<file path="src/rtl/word_memory_bank.sv">
// word_memory_bank: DEPTH x WIDTH scratch store with addressed writes, registered reads,
// per-entry valid flags and a sequenced bulk-clear engine. Optional parity: WORD_MEMORY_PARITY_EN.
module word_memory_bank #(
  parameter int WIDTH  = 8,
  parameter int DEPTH  = 8,
  parameter int ADDR_W = 3
) (
  input  logic              clk,
  input  logic              rst_n,
  input  logic [WIDTH-1:0]  data,
  input  logic              store,
  input  logic [ADDR_W-1:0] waddr,
  input  logic              rd_en,
  input  logic [ADDR_W-1:0] raddr,
  input  logic              clear,
  input  logic              inj_err,
  output logic [WIDTH-1:0]  memory,
  output logic              rd_valid,
  output logic [DEPTH-1:0]  entry_valid,
  output logic              busy,
  output logic              parity_err
);

  typedef enum logic {
    S_IDLE  = 1'b0,
    S_CLEAR = 1'b1
  } state_e;

  // Widened by one bit so DEPTH == 2**ADDR_W still fits the compare.
  localparam logic [ADDR_W:0]   DEPTH_W  = (ADDR_W + 1)'(DEPTH);
  localparam logic [ADDR_W-1:0] LAST_IDX = ADDR_W'(DEPTH - 1);

  state_e            state_q, state_d;
  logic [ADDR_W-1:0] idx_q, idx_d;
  logic [WIDTH-1:0]  mem_q [DEPTH];
  logic [WIDTH-1:0]  mem_d [DEPTH];
  logic [DEPTH-1:0]  valid_q, valid_d;
  logic [WIDTH-1:0]  rdata_q, rdata_d;
  logic              rvalid_q, rvalid_d;

  logic idle;
  logic wr_in_range;
  logic rd_in_range;
  logic wr_en;
  logic bypass;

  assign idle        = (state_q == S_IDLE);
  assign wr_in_range = ({1'b0, waddr} < DEPTH_W);
  assign rd_in_range = ({1'b0, raddr} < DEPTH_W);
  // A clear request in the same cycle takes priority and drops the write.
  assign wr_en       = idle && store && !clear && wr_in_range;
  assign bypass      = wr_en && (waddr == raddr);

  // NOTE: every signal driven here gets a default first, so no path can infer a latch.
  always_comb begin
    state_d  = state_q;
    idx_d    = idx_q;
    mem_d    = mem_q;
    valid_d  = valid_q;
    rdata_d  = rdata_q;
    rvalid_d = 1'b0;

    case (state_q)
      S_IDLE: begin
        if (rd_en) begin
          rvalid_d = 1'b1;
          if (!rd_in_range) begin
            rdata_d = '0;
          end else if (bypass) begin
            rdata_d = data;
          end else begin
            rdata_d = mem_q[raddr];
          end
        end
        if (clear) begin
          state_d = S_CLEAR;
          idx_d   = '0;
        end else if (wr_en) begin
          mem_d[waddr]   = data;
          valid_d[waddr] = 1'b1;
        end
      end
      S_CLEAR: begin
        mem_d[idx_q]   = '0;
        valid_d[idx_q] = 1'b0;
        if (idx_q == LAST_IDX) begin
          state_d = S_IDLE;
        end else begin
          idx_d = idx_q + ADDR_W'(1);
        end
      end
      default: state_d = S_IDLE;
    endcase
  end

  // NOTE: the storage array is reset along with the control state, since every entry must read 0 after reset.
  // NOTE: sequential state uses non-blocking assignments only.
  always_ff @(posedge clk or negedge rst_n) begin
    if (!rst_n) begin
      state_q  <= S_IDLE;
      idx_q    <= '0;
      valid_q  <= '0;
      rdata_q  <= '0;
      rvalid_q <= 1'b0;
      for (int i = 0; i < DEPTH; i++) begin
        mem_q[i] <= '0;
      end
    end else begin
      state_q  <= state_d;
      idx_q    <= idx_d;
      valid_q  <= valid_d;
      rdata_q  <= rdata_d;
      rvalid_q <= rvalid_d;
      for (int i = 0; i < DEPTH; i++) begin
        mem_q[i] <= mem_d[i];
      end
    end
  end

  assign memory      = rdata_q;
  assign rd_valid    = rvalid_q;
  assign entry_valid = valid_q;
  assign busy        = (state_q == S_CLEAR);

`ifdef WORD_MEMORY_PARITY_EN
  logic par_q [DEPTH];
  logic par_d [DEPTH];
  logic perr_q, perr_d;

  // Stored bit is even parity of the word, inverted when the inject hook is set.
  always_comb begin
    par_d  = par_q;
    perr_d = 1'b0;
    if (idle) begin
      if (rd_en && rd_in_range && !bypass) begin
        perr_d = (^mem_q[raddr]) != par_q[raddr];
      end
      if (wr_en) begin
        par_d[waddr] = (^data) ^ inj_err;
      end
    end else begin
      par_d[idx_q] = 1'b0;
    end
  end

  always_ff @(posedge clk or negedge rst_n) begin
    if (!rst_n) begin
      perr_q <= 1'b0;
      for (int i = 0; i < DEPTH; i++) begin
        par_q[i] <= 1'b0;
      end
    end else begin
      perr_q <= perr_d;
      for (int i = 0; i < DEPTH; i++) begin
        par_q[i] <= par_d[i];
      end
    end
  end

  assign parity_err = perr_q;
`else
  logic unused_inj_err;
  assign unused_inj_err = inj_err;
  assign parity_err     = 1'b0;
`endif

endmodule
</file>
<file path="config.mk">
export PLATFORM = asap7
export DESIGN_NAME = word_memory_bank
export DESIGN_NICKNAME = d
export VERILOG_FILES = /design/src/rtl/word_memory_bank.sv
export SDC_FILE = /design/constraint.sdc
export NUM_CORES = 1
export LEC_CHECK = 0
export BUFFER_PORTS_ARGS = -buffer_cell BUFx3_ASAP7_75t_R
export CORE_MARGIN = 2
export CORE_UTILIZATION = 40
export CORNER = BC
export CTS_CLUSTER_SIZE = 30
export DETAILED_ROUTE_END_ITERATION = 12
export HOLD_SLACK_MARGIN = 15.0
export PLACE_DENSITY = 0.6
export SLEW_MARGIN = 20
export SYNTH_ARGS = -nofsm -noshare
export SYNTH_HDL_FRONTEND = slang
export SYNTH_SLANG_ARGS = --single-unit
</file>
<file path="constraint.sdc">
# times in ps, capacitances in fF
create_clock -name clk -period 380 [get_ports clk]
set_clock_uncertainty 20 [all_clocks]
set_input_delay 95 -clock clk [delete_from_list [all_inputs] [get_ports clk]]
set_output_delay 95 -clock clk [all_outputs]
set_load 0.5 [all_outputs]
</file>
# Word-level counts from Yosys, hierarchy flattened
# Cells that the tools add are included.
[totals] n_memories=0 output_inout_bits=19 ram_bits=0 in_bits=20 rom_bits=0 wordCells=76 latchBits=0 regBits=85
[classes] n_eq_ne=6 n_reduce_logical=11 bitwise_logic=9 n_addsub=1 mux=27 n_shift=0 div_mod_pow=0 multipliers=0 magnitude_cmp=9
[ops] cell="64-bit two-way mux" n=2
[ops] cell="64-bit case mux with 2 select lines" n=1
[ops] cell="64-bit bitwise AND" n=1
[ops] cell="64-bit bitwise mux" n=1
[ops] cell="64-bit NOT" n=1
[ops] cell="8-bit two-way mux" n=7
[ops] cell="8-bit demux with 3-bit select" n=2
[ops] cell="8-bit binary-select mux with 3-bit select" n=1
[ops] cell="8-bit case mux with 2 select lines" n=1
[ops] cell="4-bit >= comparator (second input constant)" n=3
[ops] cell="3-bit NOT with 4-bit output" n=3
[ops] cell="8-bit bitwise AND" n=1
[ops] cell="3-bit by 4-bit less-than comparator with 1-bit output (second input constant)" n=2
[ops] cell="4-bit by 1-bit less-than comparator with 1-bit output (second input constant)" n=2
[ops] cell="8-bit NOT" n=1
[ops] cell="8-bit OR" n=1
[ops] cell="1-bit logical AND" n=7
[ops] cell="1-bit demux with 3-bit select" n=2
[ops] cell="3-bit by 1-bit >= comparator with 1-bit output (second input constant)" n=2
[ops] cell="1-bit two-way mux" n=6
[ops] cell="3-bit two-way mux" n=2
[ops] cell="2-bit inequality test (second input constant)" n=3
[ops] cell="3-bit case mux with 2 select lines" n=1
[ops] cell="2-bit AND reduction" n=3
[ops] cell="other kinds (7)" n=7

# Logic depth before layout (Yosys ltp)
# Gate-level depths: netlist of the first run.
[depth] ltp_word=9 ltp_mapped=7 depth_no_buf=5

# Worst setup path before layout of the first run
# Ideal clock, no wire load.
[synth_path] path_type="input to register" start="input waddr[0]" end="register rdata_q[0] (netlist: memory[0])" path_slack_ps=127.0 stages=5 n_path_buf=1 required_ps=345.2 arrival_ps=218.2 setup_time_ps=14.8 path_cell_list="BUFx6f > XOR2x2 > OR4x1 > OAI21x1 > OA31x2"
[synth_via] elab_chain_cells=3
[synth_rtl] element="start: declaration" line="12" rtl="input logic [ADDR_W-1:0] waddr,"
[synth_rtl] element="3-bit == test" line="52" rtl="assign bypass = wr_en && (waddr == raddr);"
[synth_rtl] element="1-bit logical AND" line="52"
[synth_rtl] element="8-bit two-way mux" line="69" rtl="end else if (bypass) begin"
[synth_rtl] element="end signal: assignment" line="112" rtl="rdata_q <= rdata_d;"
[synth_rtl] element="end: declaration" line="38" rtl="logic [WIDTH-1:0] rdata_q, rdata_d;"
# No other way between the ends.
# A chain may end at the register's enable or synchronous reset.

# Final worst setup path of the first run
[layout_path] start="register state_q (netlist: busy)" end="output busy"
[layout_lines] element="start: declaration" line="33" rtl="state_e state_q, state_d;"
[layout_lines] element="start signal: assignment" line="109" rtl="state_q <= state_d;"
[layout_lines] element="end: declaration" line="20" rtl="output logic busy,"
# No word-level cell between the ends.

==> impl_metrics.py, run 1 <==
metrics = {
    "power": {
        "pwr-share-seq": 0.437,
        "powerDensity_nw_per_um2": 16200,
        "pwr-share-comb": 0.401,
        "vdd_drop_max_mv": 2.85,
        "clkPwrFrac": 0.162,
        "internal_power_mw": 0.808,
        "p_switching_mw": 0.443,
        "switching_share": 0.354,
        "leakagePower_nw": 34.8,
    },
    "setup_path": {
        "criticalPathCategory": "reg2out",
        "cp_max_fo": 10,
        "r2r_slack_ps": 110,
        "worstReg2RegEnd": "memory[4]$_DFFE_PN0P_",
        "reg2reg_from": "busy$_DFF_PN0_",
        "endpoint_kind": "output port",
        "worstPathArrival_ps": 159,
        "cp-start-kind": "flop",
        "reg2reg_depth": 4,
        "critical_path_required_ps": 265,
    },
    "drt": {
        "post-route-drc-count": 0,
        "wl_um": 1550,
        "avgViaCountPerCell": 7.15,
        "wl_m2_um": 645,
        "first_pass_iters": 4,
        "dr_total_vias": 4711,
        "routedWlPerCell_um": 2.36,
        "drtIter0Drc": 89,
        "wl_m3_um": 723,
        "ant_nets": 0,
        "dr_wl_m4_um": 134,
    },
    "layout": {
        "area_growth_syn_to_layout_pct": 11.0,
        "final_cells": 659,
        "drive_above_1_share": 0.254,
        "post-route-util": 0.454,
        "antenna_cells": 0,
        "final_nets": 579,
    },
    "synth": {
        "ys_top_cells_by_count": "DFFASRHQNx1, AO21x1, INVx1",
        "syn-instance-count": 468,
        "synthSimpleGateAreaFrac": 0.155,
        "synth_comb_area_leader": "compound AO/OA/AOI/OAI gates",
        "synth-xor-area-share": 0.0138,
        "yosysMostFrequentCell": "DFFASRHQNx1",
        "synth.largest_area_cell": "DFFASRHQNx1",
        "synthFlopType": "DFFASRHQNx1",
        "synthAdderAreaFrac": 0,
        "synth_compound_area_frac": 0.285,
        "syn_area_um2": 69.6,
        "ys_types": 33,
        "ys_ff_latch": 85,
        "yosys-top-cells-area": "DFFASRHQNx1, OAI21x1, OA21x2, AO21x1, NAND2x1",
        "yosysWarnings": 1,
        "ys_seq_area_frac": 0.463,
        "avgSynthCellArea_um2": 0.149,
        "synth_top_cell_area_share": 0.463,
        "synthArstFlopShare": 1.00,
    },
    "timing": {
        "hold_viol_final": 0,
        "slew_headroom": 0.291,
        "max_freq_ghz": 3.64,
        "rsz0062_at_grt": "false",
        "slew_viol_final": 0,
        "hold_ws_ps": 18.4,
        "finalCriticalPeriod_ps": 274,
        "post-route-period-util": 0.722,
        "setup-tns-final_ps": 0,
        "worst_slew_pin_slew_ps": 227,
        "setup_viol": 0,
    },
    "job": {
        "cap_violations": 0,
    },
    "floorplan": {
        "die_y_um": 17.2,
        "coreArea_um2": 170,
        "dieArea_um2": 295,
        "die_w_um": 17.2,
        "rows": 48,
        "start_util": 0.409,
        "io-pin-count": 39,
    },
    "clocking": {
        "htreeDepth": 3,
        "clk_latency_ps": 48,
        "numCtsBuffers": 9,
        "cts_setup_buffers": 0,
        "clkSinkCount": 85,
        "cts_root_buf": "BUFx4",
        "cts_resized": 0,
        "cts.reportedPaths.clkPinSlew_ps": 18,
        "cts_hold_repair.buffers": 0,
        "cts_tree": "built",
        "cts_buffer_depth": 2,
    },
    "placement": {
        "dp_hpwl_um": 1070,
        "portBuffers": 36,
        "place_inst": 644,
        "routabilityCongestion": 0.540,
    },
    "grt": {
        "track_usage": 0.0640,
        "grt_pass1_vias": 4168,
        "grt_pass1_wl_um": 2390,
        "grt_max_degree": 86,
        "grt_remaining_overflow": 0,
    },
    "status": {
        "status": "finished, final reports clean",
    },
    "min_path": {
        "worstHoldStart": "entry_valid[0]$_DFFE_PN0P_",
        "hold_path_class": "reg2reg",
        "worstHoldEndpoint": "entry_valid[0]$_DFFE_PN0P_",
        "min_path_cells": 1,
    },
}
per-stage QoR:
step	instance area, um2	worst slack [ps]	power (mW)
3_5_place_dp	75.7	93.2	1.06
6_report	77.2	106	1.25
4_1_cts	77.2	104	1.26
2_1_floorplan	73.3	127	0.962
5_1_grt	77.2	97.8	1.30
3_3_place_gp	75.7	93.5	1.05
cell families after synthesis:
group           Yosys count
xor+xnor                  6
flops                    85
other cells               2
simple gates            118
compound gates          171
buf+inv                  86
per-layer routing:
layer  global-route usage  up-vias  part of all wire
M2                  0.155     2716              0.42
M6                      0        0                 0
M3                  0.118      253              0.47
M7                      0        -                 0
M4                 0.0192       38             0.086
M5                 0.0219        0             0.031
M1                      -     1704                 -
critical path, stage by stage, from the launching register on:
cell	delay (ps)
DFFASRHQNx1	73
INVx4	20
BUFx3	16
power groups by stage:
stage | Clock [mW] | Combinational (mW) | Sequential (mW)
3_5_place_dp | 0 | 0.503 | 0.556
3_3_place_gp | 0 | 0.498 | 0.554
5_1_grt | 0.215 | 0.527 | 0.555
6_report | 0.203 | 0.502 | 0.546
2_1_floorplan | 0 | 0.427 | 0.534
4_1_cts | 0.205 | 0.505 | 0.547
registers in the layout, summed over array words and instances (netlist names):
signal and flops:
entry_valid 8, memory 8, mem_q 64, idx_q 3, busy 1, rd_valid 1
worst max path at each step:
stage / startpoint / end / slack [ps] / cells after the start
floorplan: waddr[0] / memory[0]$_DFFE_PN0P_ / 127 / 5
detailed placement: waddr[0] / mem_q[59]$_DFFE_PN0P_ / 93 / 5
global placement: waddr[0] / mem_q[58]$_DFFE_PN0P_ / 94 / 5
CTS: busy$_DFF_PN0_ / busy / 104 / 2
finish: busy$_DFF_PN0_ / busy / 106 / 2
global route: busy$_DFF_PN0_ / busy / 98 / 2
cells in the final DEF (no fill, tap or decap), types with 2 or more instances in the layout:
cell type and instances:
NAND2x1 29, AND2x2 26, NOR2x1 20, OR4x1 3, INVx1 41, AND3x1 28, OR5x1 5, BUFx3 37
OA222x2 3, TIEHIx1 85, BUFx2 3, BUFx8 2, AO22x1 8, XNOR2x2 3, OA31x2 10, XOR2x2 3
INVx2 3, AO32x1 8, DFFASRHQNx1 85, AOI21x1 8, BUFx4 9, AND5x1 2, OA21x2 40, AOI221x1 3
OAI22x1 5, AND4x1 3, AO21x1 46, OAI21x1 39
cell type report:
class	instances	area, um2
Clock buffer	14	1.49
Clock inverter	1	0.0729
Fill cell	874	92.8
Inverter	45	2.06
Multi-Input combinational cell	295	31.6
Sequential cell	85	32.2
Tap cell	96	2.80
Tie cell	86	3.76
Timing Repair Buffer	37	3.24
Note: power is estimated with default switching activity, not from simulation.
==> inputs of run 2 (changes only) <==
- clock period: 380 -> 270 ps (I/O delays scaled with it)
==> impl_metrics.py, run 2 (synthesis results as in run 1) <==
metrics = {
    "setup_path": {
        "worstReg2RegEnd": "memory[7]$_DFFE_PN0P_",
        "endpoint": "busy",
        "reg2reg_depth": 6,
        "endpoint_kind": "output port",
        "critical_path_required_ps": 183,
        "worstSetupStartpoint": "busy$_DFF_PN0_",
        "criticalPathCategory": "reg2out",
        "cp-start-kind": "flop",
        "cp_max_fo": 10,
        "reg2reg_from": "busy$_DFF_PN0_",
        "r2r_slack_ps": 39,
        "worstPathArrival_ps": 160,
    },
    "floorplan": {
        "rows": 48,
        "io-pin-count": 39,
        "die_w_um": 17.2,
        "die_y_um": 17.2,
        "dieArea_um2": 295,
        "start_util": 0.409,
        "coreArea_um2": 170,
    },
    "layout": {
        "final_cell_mix": "DFFASRHQNx1, TIEHIx1, AO21x1",
        "largest_reg_flops": 64,
        "largest_register": "mem_q",
        "area_growth_syn_to_layout_pct": 13.4,
        "final_nets": 593,
        "antenna_cells": 0,
        "drive_above_1_share": 0.273,
    },
    "timing": {
        "setup_viol": 0,
        "slew_headroom": 0.702,
        "finalCriticalPeriod_ps": 248,
        "rsz0062_at_grt": "false",
        "max_freq_ghz": 4.03,
        "worst_slew_pin_slew_ps": 95.4,
        "post-route-period-util": 0.918,
        "hold_viol_final": 0,
        "hold_ws_ps": 18.2,
        "setup-tns-final_ps": 0,
        "slew_viol_final": 0,
    },
    "clocking": {
        "cts_tree": "built",
        "cts.reportedPaths.clkPinSlew_ps": 20,
        "cts_root_buf": "BUFx4",
        "cts_buffer_depth": 2,
        "clkSinkCount": 85,
        "htreeDepth": 3,
        "clk_latency_ps": 49,
        "numCtsBuffers": 9,
    },
    "drt": {
        "first_pass_iters": 3,
        "avgViaCountPerCell": 7.11,
        "post-route-drc-count": 0,
        "wl_um": 1570,
        "drtIter0Drc": 103,
        "routedWlPerCell_um": 2.32,
        "ant_nets": 0,
        "dr_total_vias": 4793,
    },
    "placement": {
        "dp_hpwl_um": 1120,
        "routabilityCongestion": 0.552,
        "portBuffers": 36,
    },
    "grt": {
        "grt_pass1_vias": 4285,
        "grt_remaining_overflow": 0,
        "grt_pass1_wl_um": 2430,
        "track_usage": 0.0642,
        "grt_max_degree": 30,
    },
    "power": {
        "pwr-share-seq": 0.426,
        "leakagePower_nw": 36.7,
        "powerDensity_nw_per_um2": 22900,
        "p_switching_mw": 0.642,
        "pwr-share-comb": 0.393,
        "internal_power_mw": 1.17,
        "vdd_drop_max_mv": 4.24,
        "p_total_mw": 1.81,
        "switching_share": 0.355,
        "clkPwrFrac": 0.181,
    },
    "min_path": {
        "hold_path_class": "reg2reg",
    },
    "status": {
        "status": "finished, final reports clean",
    },
    "job": {
        "cap_violations": 0,
    },
}
## run 2: changes by cell type in the layout (fill, tap and decap cells not counted)
cell and change:
BUFx8 -1, BUFx12 +2, INVx4 +1, INVx5 +1
BUFx3 +7, BUFx2 +1, INVx3 +1, BUFx6f +3
## run 2: final cells by class
class | count | area [um2]
fillers | 883 | 91.2
flip-flops and latches | 85 | 32.2
multi-input cells | 295 | 31.6
repair buffers | 51 | 4.58
tie cells | 86 | 3.76
well taps | 96 | 2.80
inverters | 45 | 2.06
clock buffers | 12 | 1.56
clock inverters | 4 | 0.335
## run 2: what timing repair did
action | 4_1_cts | 5_1_grt
gates resized for setup | 0 | 0
setup buffers | 0 | 0
hold buffers | 4 | 0
endpoints found under the hold margin | 23 | 0
## run 2: power groups by stage
stage	combinational, mW	clock [mW]	sequential [mW]
4_1_cts	0.715	0.330	0.772
2_1_floorplan	0.601	0	0.752
3_5_place_dp	0.711	0	0.784
5_1_grt	0.748	0.346	0.783
3_3_place_gp	0.704	0	0.781
6_report	0.711	0.327	0.770
## run 2: worst min path at each step
| stage | start | endpoint | cells after the start |
|---|---|---|---|
| 5_1_grt | data[3] | mem_q[43]$_DFFE_PN0P_ | 2 |
| 3_3_place_gp | entry_valid[6]$_DFFE_PN0P_ | entry_valid[6]$_DFFE_PN0P_ | 1 |
| 4_1_cts | data[2] | mem_q[34]$_DFFE_PN0P_ | 2 |
| 3_5_place_dp | entry_valid[6]$_DFFE_PN0P_ | entry_valid[6]$_DFFE_PN0P_ | 1 |
| 2_1_floorplan | entry_valid[0]$_DFFE_PN0P_ | entry_valid[0]$_DFFE_PN0P_ | 1 |
| 6_report | entry_valid[6]$_DFFE_PN0P_ | entry_valid[6]$_DFFE_PN0P_ | 1 |
## run 2: metal layers
metal / GRT usage / vias up / wire (um)
M7: 0 / - / 0
M6: 0 / 0 / 0
M5: 0.0188 / 0 / 44
M4: 0.0160 / 36 / 111
M3: 0.120 / 224 / 743
M2: 0.159 / 2800 / 667
M1: - / 1733 / -
## run 2: metrics by stage
step | std cells | util | instance area [um2] | worst slack (ps)
floorplan | 552 | - | 73.3 | 44.5
global placement | 654 | 0.451 | 76.7 | 26.0
detailed placement | 654 | 0.451 | 76.7 | 24.6
CTS | 674 | 0.464 | 78.9 | 21.3
global route | 674 | 0.464 | 78.9 | 14.6
finish | 674 | 0.464 | 78.9 | 22.2
## run 2: critical path, stage by stage (launching register included)
cell         delay (ps)
DFFASRHQNx1          74
INVx4                20
BUFx3                16
==> inputs of run 3 (changes only) <==
- ABC_AREA: default -> 1
- SKIP_CTS_REPAIR_TIMING: default -> 1
==> impl_metrics.py, run 3 <==
metrics = {
    "clocking": {
        "clk_latency_ps": 48,
        "numCtsBuffers": 9,
        "cts_buffer_depth": 2,
        "clkSinkCount": 85,
        "cts_root_buf": "BUFx4",
        "cts_tree": "built",
        "cts.reportedPaths.clkPinSlew_ps": 19,
        "htreeDepth": 3,
    },
    "floorplan": {
        "dieArea_um2": 304,
        "coreArea_um2": 176,
        "die_w_um": 17.4,
        "die_y_um": 17.4,
        "start_util": 0.409,
        "io-pin-count": 39,
        "rows": 49,
    },
    "drt": {
        "wl_m2_um": 563,
        "first_pass_iters": 4,
        "wl_um": 1470,
        "drtIter0Drc": 96,
        "wl_m3_um": 742,
        "dr_total_vias": 4567,
        "avgViaCountPerCell": 6.42,
        "dr_wl_m4_um": 135,
        "ant_nets": 0,
        "post-route-drc-count": 0,
        "routedWlPerCell_um": 2.07,
    },
    "status": {
        "status": "finished, final reports clean",
    },
    "layout": {
        "drive_above_1_share": 0.140,
        "antenna_cells": 0,
        "final_nets": 628,
        "largest_register": "mem_q",
        "largest_reg_flops": 64,
        "final_common_cell": "OAI21x1",
        "area_growth_syn_to_layout_pct": 13.4,
        "final_cell_mix": "OAI21x1, DFFASRHQNx1, TIEHIx1",
        "post-route-util": 0.463,
    },
    "setup_path": {
        "reg2reg_depth": 5,
        "criticalPathCategory": "reg2out",
        "cp-start-kind": "flop",
        "cp_max_fo": 19,
        "critical_path_required_ps": 183,
        "endpoint_kind": "output port",
        "worstPathArrival_ps": 173,
    },
    "job": {
        "cap_violations": 0,
    },
    "min_path": {
        "hold_path_class": "reg2reg",
        "min_path_cells": 1,
    },
    "timing": {
        "slew_headroom": 0.723,
        "hold_viol_final": 0,
        "setup-tns-final_ps": 0,
        "slew_viol_final": 0,
        "rsz0062_at_grt": "false",
        "worst_slew_pin_slew_ps": 88.5,
        "hold_ws_ps": 17.9,
        "fin_ws_ps": 9.28,
        "post-route-period-util": 0.966,
        "setup_viol": 0,
        "max_freq_ghz": 3.84,
        "finalCriticalPeriod_ps": 261,
    },
    "power": {
        "vdd_drop_max_mv": 4.37,
        "clkPwrFrac": 0.198,
        "pwr-share-comb": 0.370,
        "switching_share": 0.399,
        "p_switching_mw": 0.639,
        "powerDensity_nw_per_um2": 19600,
        "internal_power_mw": 0.961,
        "leakagePower_nw": 37.4,
        "pwr-share-seq": 0.432,
    },
    "synth": {
        "synthFlopType": "DFFASRHQNx1",
        "ys_top_cells_by_count": "OAI21x1, DFFASRHQNx1, NAND2x1",
        "ys_types": 24,
        "yosysWarnings": 1,
        "ys_seq_area_frac": 0.447,
        "synth.largest_area_cell": "DFFASRHQNx1",
        "avgSynthCellArea_um2": 0.145,
        "yosys-top-cells-area": "DFFASRHQNx1, OAI21x1, NAND2x1, NOR2x1, AOI21x1",
        "syn_area_um2": 72.1,
        "syn-instance-count": 496,
        "synth_top_cell_area_share": 0.447,
        "yosysMostFrequentCell": "OAI21x1",
        "ys_ff_latch": 85,
        "synthArstFlopShare": 1.00,
    },
    "placement": {
        "dp_hpwl_um": 1120,
        "dp_slack_ps": 28.5,
        "portBuffers": 36,
        "routabilityCongestion": 0.579,
    },
    "grt": {
        "track_usage": 0.0611,
        "grt_remaining_overflow": 0,
        "grt_pass1_wl_um": 2340,
        "grt_pass1_vias": 4336,
        "grt_max_degree": 45,
    },
}
==> run 3: cell count changes in the layout (fill, tap and decap cells not counted), sizes merged, moves of 8 or more <==
| cell | previous run | this run |
|---|---|---|
| NAND2 | 29 | 77 |
| AND3 | 28 | 12 |
| AND2 | 26 | 11 |
| AO32 | 8 | 0 |
| AOI21 | 8 | 18 |
| OA21 | 40 | 0 |
| AO22 | 8 | 0 |
| OA31 | 10 | 0 |
| AO21 | 46 | 19 |
| OAI21 | 39 | 120 |
| NOR2 | 20 | 69 |
==> run 3: final cells by class <==
cell class | instances | area, um2
Clock inverter | 2 | 0.175
Tie cell | 86 | 3.76
Clock buffer | 14 | 1.69
Sequential cell | 85 | 32.2
Tap cell | 98 | 2.86
Timing Repair Buffer | 48 | 4.27
Fill cell | 930 | 94.7
Inverter | 42 | 1.91
Multi-Input combinational cell | 336 | 34.8
==> run 3: cells by family (layout without fill, tap and decap cells) <==
logic type | count (synthesis) | in the layout | synth area share
simple gates | 175 | 175 | 0.228
compound gates | 158 | 158 | 0.248
flops | 85 | 85 | 0.447
buf+inv | 73 | 106 | 0.0686
xor+xnor | 3 | 3 | 0.00688
other cells | 2 | 86 | 0.00121
==> run 3: metal layers <==
layer / GRT usage / vias up / part of all wire
M6: 0 / 0 / 0
M4: 0.0209 / 23 / 0.092
M2: 0.137 / 2627 / 0.38
M3: 0.124 / 187 / 0.50
M7: 0 / - / 0
M5: 0.0158 / 0 / 0.020
M1: - / 1730 / -
==> run 3: critical path: stages, from the launching register on <==
cell and delay, ps:
DFFASRHQNx1 59, INVx2 15, BUFx3 30, BUFx3 19
==> run 3: path summary, 6_finish.rpt <==
path / start / endpoint / slack [ps]
max: busy$_DFF_PN0_ / busy / 9
min: mem_q[31]$_DFFE_PN0P_ / mem_q[31]$_DFFE_PN0P_ / 18
max reg2reg: busy$_DFF_PN0_ / mem_q[46]$_DFFE_PN0P_ / 48
min reg2reg: mem_q[31]$_DFFE_PN0P_ / mem_q[31]$_DFFE_PN0P_ / 18
max in group asynchronous: rst_n / mem_q[32]$_DFFE_PN0P_ / 182
min in group asynchronous: rst_n / mem_q[17]$_DFFE_PN0P_ / 27
==> run 3: power groups by stage <==
stage               Sequential, mW  Combinational, mW  Clock (mW)
floorplan                    0.683              0.508           0
global placement             0.701              0.590           0
detailed placement           0.704              0.596           0
CTS                          0.692              0.598       0.325
global route                 0.699              0.629       0.339
finish                       0.692              0.592       0.317
==> run 3: per-stage QoR <==
step                std cells  power, mW  area [um2]
floorplan                 580       1.19        75.8
global placement          692       1.29        79.7
detailed placement        692       1.30        79.7
CTS                       708       1.61        81.5
global route              711       1.67        81.7
finish                    711       1.60        81.7
